<file path="config.mk">
export PLATFORM = asap7
export DESIGN_NAME = mux4_rr_arbiter
export DESIGN_NICKNAME = d
export VERILOG_FILES = /design/src/rtl/mux4_rr_arbiter.sv
export SDC_FILE = /design/constraint.sdc
export NUM_CORES = 1
export LEC_CHECK = 0
export BUFFER_PORTS_ARGS = -buffer_cell BUFx4_ASAP7_75t_R
export CAP_MARGIN = 25
export CORE_MARGIN = 2.5
export CORE_UTILIZATION = 62
export CORNER = BC
export DETAILED_ROUTE_END_ITERATION = 7
export PLACE_DENSITY = 0.85
export SYNTH_ARGS = -nofsm -noshare
export SYNTH_HDL_FRONTEND = slang
export SYNTH_SLANG_ARGS = --single-unit
</file>
<file path="constraint.sdc">
# times in ps, capacitances in fF
create_clock -name clk -period 290 [get_ports clk]
set_clock_uncertainty 10 [all_clocks]
set_input_delay 29 -clock clk [delete_from_list [all_inputs] [get_ports clk]]
set_output_delay 29 -clock clk [all_outputs]
set_load 0.5 [all_outputs]
</file>
<file path="src/rtl/mux4_rr_arbiter.sv">
// Four-input round-robin arbiter driving a 4:1 mux select.
// A grant is held until the owner signals done, drops its request, or the
// hold limit expires. One empty RELEASE cycle always separates two grants.
module mux4_rr_arbiter #(
  parameter int unsigned MAX_HOLD = 8  // legal 1..255
) (
  input  logic       clk,
  input  logic       rst_n,
  input  logic [3:0] req,
  input  logic       done,
  output logic       sel1,
  output logic       sel2,
  output logic [3:0] grant,
  output logic       busy
);

  typedef enum logic [1:0] {StIdle, StGrant, StRelease} state_e;

  // Last hold-counter value before rotation is forced
  localparam logic [7:0] HoldLast = 8'(MAX_HOLD - 1);

  state_e     state_q, state_d;
  logic [1:0] ptr_q, ptr_d;
  logic [1:0] sel_q, sel_d;
  logic [7:0] hcnt_q, hcnt_d;
  logic [3:0] grant_q, grant_d;

  logic [1:0] winner;
  logic [1:0] scan_idx;
  logic       found;
  logic       any_req;
  logic       release_now;

  // Winner: first requester scanning ptr, ptr+1, ptr+2, ptr+3 (mod 4)
  always_comb begin
    winner   = 2'd0;
    scan_idx = 2'd0;
    found    = 1'b0;
    for (int i = 0; i < 4; i++) begin
      scan_idx = ptr_q + 2'(i);
      if (!found && req[scan_idx]) begin
        winner = scan_idx;
        found  = 1'b1;
      end
    end
  end

  assign any_req = |req;

  // Owner is identified by the held select value
  assign release_now = done || !req[sel_q] || (hcnt_q == HoldLast);

  // Next-state and registered-output logic
  always_comb begin
    state_d = state_q;
    ptr_d   = ptr_q;
    sel_d   = sel_q;
    hcnt_d  = hcnt_q;
    grant_d = grant_q;
    unique case (state_q)
      StIdle, StRelease: begin
        if (any_req) begin
          state_d = StGrant;
          grant_d = 4'(4'b0001 << winner);
          sel_d   = winner;
          hcnt_d  = 8'd0;
        end else begin
          state_d = StIdle;
          grant_d = 4'b0000;
        end
      end
      StGrant: begin
        hcnt_d = (hcnt_q == 8'hFF) ? hcnt_q : hcnt_q + 8'd1;
        if (release_now) begin
          state_d = StRelease;
          grant_d = 4'b0000;
          ptr_d   = sel_q + 2'd1;
        end
      end
      default: begin
        state_d = StIdle;
        grant_d = 4'b0000;
      end
    endcase
  end

  // State register with synchronous active-low reset
  always_ff @(posedge clk) begin
    if (!rst_n) begin
      state_q <= StIdle;
      ptr_q   <= 2'd0;
      sel_q   <= 2'd0;
      hcnt_q  <= 8'd0;
      grant_q <= 4'b0000;
    end else begin
      state_q <= state_d;
      ptr_q   <= ptr_d;
      sel_q   <= sel_d;
      hcnt_q  <= hcnt_d;
      grant_q <= grant_d;
    end
  end

  assign sel1  = sel_q[1];
  assign sel2  = sel_q[0];
  assign grant = grant_q;
  assign busy  = (state_q == StGrant);

endmodule

</file>
==> results.toml, run 1 <==
[placed_design]
place_area_um2 = 17.6
dp_cells = 167
port_buffers = 13
place_congestion = 0.485
hpwl_um = 229

[synth]
synth-seq-cells = 18
synth_top_flop_cell = "DFFHQNx1"
syn_avg_cell_area_um2 = 0.127
synth.most_common_cell = "DFFHQNx1"
async_reset_ff_share_pct = 0
synth_common_cells = "DFFHQNx1 (18), INVx1 (15), AND3x1 (10)"
syn_inst = 125
yosys.area.top_type_share_pct = 33.1
synth_area_um2 = 15.8
synth_cell_types = 32
synth.area.top_cells = "DFFHQNx1 (33%), AND3x1 (5.5%), OA21x2 (5.2%)"
syn_nets = 132
yosysSeqAreaShare_pct = 33.1
yosysTopAreaCell = "DFFHQNx1"
synth_warnings = 1

[finish]
postLayoutCellArea_um2 = 17.8
diodes = 0
drive_gt1_share_pct = 35.3
fin_cells = 170
fin_util_pct = 78.2
syn_to_final_growth_pct = 12.6
final_nets = 145

[clock_tree]
clockRootBuffer = "BUFx2"
cts_resized = 0
clk_path_buf_depth = 2
cts_tree = "built"
cts.clk_slew.worst_paths_ps = 21
cts_max_level = 1
ctsHoldBuffers = 0
cts_setup_buffers = 0
cts_made_buffers = 3
cts.sinks = 18
insertion_delay_ps = 33

[worst_setup_path]
r2r_slack_ps = 87
path_max_fanout = 9
arrival_ps = 177
startpoint_type = "register"
cp.required_ps = 251
endpoint_kind = "output pin"
r2r_start = "hcnt_q[1]"
critical_path_class = "register to output pin"
startpoint = "state_q[0]"

[status]
status = "finished clean"

[power_and_ir_drop]
power.density_mw_per_mm2 = 11700
comb_power_share_pct = 28.0
seq_power_share_pct = 51.9
p_clk_share_pct = 20.0
max-vdd-ir-drop_uv = 5820
p_sw_share_pct = 30.2
leakage_nw = 10.7
switchingPower_mw = 0.0631
p_int_mw = 0.146
power_mw = 0.209

[sta]
fmax_ghz = 4.63
setup_viol = 0
layout_min_cycle_time_ps = 216
grt_setup_unrepaired = "no"
setup_tns_ps = 0
relSlewSlack_pct = 78.7
hold_viol_final = 0
drv_slew = 0
worst_pin_slew_ps = 68.2
min_period_over_period_pct = 74.5

[route]
via_count = 1188
wl_per_cell_um = 1.69
viasPerCell = 6.99
drc = 0
drtAntennaViolNets = 0
wirelength_um = 287
dr.pass1.iters = 4
drt-initial-drc-count = 25

[global_routing]
grt_max_degree = 15
grt_usage_pct = 3.51
grt_pass1_vias = 1046
use_m4_pct = 1.09
grt_pass1_wl_um = 468
grt-busiest-layer = "M2"
grt.overflow.total = 0
grt_util_m3_pct = 6.03
use_m2_pct = 8.55

[floorplan]
io_pins = 14
dieArea_um2 = 101
start_util_pct = 69.4
core_area_um2 = 22.8
dieWidth_um = 10.1
row_count = 17
die_h_um = 10.1

[flow_run]
maxCapViolations = 0

[worst_hold_path]
hold_class = "input port to register"
holdCritStartpoint = "rst_n"
==> power groups by stage <==
stage	logic, mW	registers [mW]	clock network [mW]
after floorplan	0.0496	0.109	0
after detailed placement	0.0586	0.112	0
after global routing	0.0613	0.109	0.0444
after global placement	0.0582	0.112	0
final	0.0586	0.108	0.0418
after CTS	0.0589	0.108	0.0420
==> kinds of logic (layout without fill, tap and decap cells) <==
kind of cell,Yosys count,after routing,synth area share [%]
and+or+nand+nor,44,44,27.1
AOI/OAI and AO/OA,39,39,28.9
buffers and inverters,22,33,8.84
DFF,18,18,33.1
xor gates and xnor gates,2,2,2.03
==> flip-flops by register name, indices dropped and copies added, names as in the netlist <==
signal   count
hcnt_q       8
grant        4
state_q      2
ptr_q        2
sel_q        2
==> metrics by stage <==
stage                     worst slack [ps]  hold slack [ps]
after floorplan                       93.8             27.7
after global placement                86.3             38.0
after detailed placement              83.9             37.9
after CTS                             77.0             9.64
after global routing                  69.7             9.04
final                                 74.0             9.35
==> cells in the final DEF (no fill, tap or decap), types with 2 or more instances in the layout <==
master,n
AOI221x1,2
INVx5,2
OA21x2,8
BUFx2,3
NAND2x1,7
AOI21x1,5
AND2x4,2
AND3x1,10
AO33x2,2
DFFHQNx1,18
AO221x1,2
AO22x1,2
AO21x1,8
BUFx4,13
OR4x2,2
AND2x2,5
OR4x1,4
INVx1,15
OA211x2,6
NOR2x1,9
==> worst max-delay path, stage by stage (launching register included) <==
cell and delay, ps:
DFFHQNx1 67, INVx5 11, NAND2x1 27, INVx5 14
BUFx4 22
==> final cells by class <==
type	instances	area, um2
Multi-Input combinational cell	85	9.19
Sequential cell	18	5.25
Fill cell	116	4.97
Timing Repair Buffer	13	1.33
Tap cell	34	0.991
Inverter	17	0.860
Clock buffer	3	0.219
==> final timing paths <==
path                                   to  depth (start not counted)
worst min-delay path            hcnt_q[3]                          2
worst max register to register  hcnt_q[6]                          5
worst max-delay path                 busy                          4
worst min register to register   grant[0]                          2
==> per-layer routing <==
layer	routed length [um]	part of all wire (%)	vias to the layer above
M7	0	0	-
M6	0	0	0
M5	14	4.9	0
M4	30	10	15
M3	127	44	74
M2	114	40	631
M1	-	-	468
Note: power is estimated with default switching activity, not from simulation.
==> run 2: changes to the inputs <==
- CORE_UTILIZATION: 62 -> 57
- PLACE_DENSITY: 0.85 -> 0.8
- clock period: 290 -> 200 ps (I/O delays scaled with it)
==> run 2 against run 1 <==
- sequential share of layout area down 1.3 points
- worst setup slack worse by 62 ps
- count of clock-buffer cells in the layout unchanged
- utilization down 4.1 points
- combinational power up 56%
- sequential cell count unchanged
- global-route usage down 0.11 points
- routed wire length up 2.1%
- die area up 4.4%
- clock power up 43%
- non-clock buffer count up 9
- cell count up 6.5%
- largest cell class unchanged
- highest routed layer unchanged
==> results.toml, run 2 (synthesis results as in run 1) <==
[finish]
diodes = 0
syn_to_final_growth_pct = 18.0
drive_gt1_share_pct = 39.3
final_nets = 154
regMostFlops = "hcnt_q"
regArea_um2 = 5.25
mostFrequentLayoutCell = "DFFHQNx1"
multi_input_area_um2 = 9.19
largest_reg_flops = 8
layout_common_cells = "DFFHQNx1 (18), INVx1 (15), BUFx4 (13)"
n_fill_cell = 135

[floorplan]
start_util_pct = 62.8
core_area_um2 = 25.2
die_h_um = 10.3
row_count = 18
dieWidth_um = 10.3
io_pins = 14
dieArea_um2 = 105

[placed_design]
place_congestion = 0.471
pre_cts_slack_ps = 10.1
port_buffers = 13
hpwl_um = 240

[worst_setup_path]
r2r_slack_ps = 12
startpoint = "hcnt_q[1]"
cp.buffers_inverters = 0
r2r_start = "hcnt_q[1]"
startpoint_type = "register"
crit_path_top_delay_cell = "DFFHQNx1"
reg2reg_depth = 5
cp.required_ps = 216
r2r_end = "hcnt_q[6]"
critical_path_class = "register to register"
arrival_ps = 204
cpPeakStageDelay_ps = 49
endpoint_kind = "register"
path_cells = "OR3x2 > OR4x1 > XOR2x2 > AO32x1 > AND2x4"
crit_family = "simple AND/OR/NAND/NOR gates"
path_max_fanout = 4

[sta]
min_period_over_period_pct = 93.9
drv_slew = 0
grt_setup_unrepaired = "no"
setup_tns_ps = 0
fmax_ghz = 5.33
layout_min_cycle_time_ps = 188
relSlewSlack_pct = 84.1
layout_setup_ws_ps = 12.2
hold_viol_final = 0
setup_viol = 0
worst_pin_slew_ps = 51.0

[global_routing]
grt_pass1_vias = 1094
grt_max_degree = 15
grt.overflow.total = 0
grt_usage_pct = 3.40
grt_pass1_wl_um = 490

[power_and_ir_drop]
power.density_mw_per_mm2 = 16400
leakage_nw = 11.9
max-vdd-ir-drop_uv = 10100

[clock_tree]
cts_max_level = 1
clockRootBuffer = "BUFx2"
ctsHoldBuffers = 0
cts.clk_slew.worst_paths_ps = 22
cts.sinks = 18
cts_resized = 0
cts_tree = "built"
cts_setup_buffers = 0
clk_path_buf_depth = 2
cts_made_buffers = 3
insertion_delay_ps = 32

[route]
wirelength_um = 293
wl_per_cell_um = 1.62
via_count = 1209
dr.pass1.iters = 3
drt-initial-drc-count = 43
drtAntennaViolNets = 0
viasPerCell = 6.68
drc = 0

[status]
status = "finished clean"

[worst_hold_path]
whs_endpoint = "state_q[0]"
whs_path_depth = 2
hold_class = "input port to register"
holdCritStartpoint = "rst_n"

[flow_run]
maxCapViolations = 0
run 2: cell count changes in the layout (fill, tap and decap cells not counted):
cell	previous run	this run
BUFx3	0	9
run 2: how the worst max path moves through the flow:
stage / slack, ps / to / cells past startpoint
after floorplan: 4 / hcnt_q[6] / 6
after global placement: 11 / hcnt_q[6] / 5
after detailed placement: 10 / hcnt_q[6] / 5
after CTS: 13 / hcnt_q[6] / 5
after global routing: 9 / hcnt_q[6] / 5
final: 12 / hcnt_q[6] / 5
run 2: final cells by class:
| class | count | share of cell area [%] |
|---|---|---|
| multi-input cells | 85 | 49.2 |
| flip-flops and latches | 18 | 28.1 |
| repair buffers | 22 | 11.3 |
| well taps | 36 | 5.62 |
| inverters | 17 | 4.61 |
| clock buffers | 3 | 1.17 |
run 2: per-layer routing:
metal / routed length [um] / track usage [%] / part of all wire, % / vias up
M7: 0 / 0 / 0 / -
M6: 0 / 0 / 0 / 0
M5: 11 / 0.898 / 3.8 / 0
M4: 30 / 1.59 / 10 / 9
M3: 136 / 6.21 / 46 / 65
M2: 116 / 7.81 / 40 / 649
M1: - / - / - / 486
run 2: stage by stage:
step | cells | area, um2 | hold slack, ps | utilization (%) | power (mW)
finish | 181 | 18.7 | 1.35 | 74.1 | 0.306
global route | 181 | 18.7 | 0.958 | 74.1 | 0.314
CTS | 181 | 18.7 | 1.05 | 74.1 | 0.307
detailed placement | 178 | 18.5 | 38.4 | 73.3 | 0.252
global placement | 178 | 18.5 | 38.5 | 73.3 | 0.251
floorplan | 125 | 15.8 | 18.7 | - | 0.230
run 2: power breakdown:
group / total, mW / internal (mW) / switching [mW]
Clock: 0.0599 / 0.0206 / 0.0394
Sequential: 0.155 / 0.147 / 0.00806
Combinational: 0.0915 / 0.0468 / 0.0447
Total: 0.306 / 0.214 / 0.0922
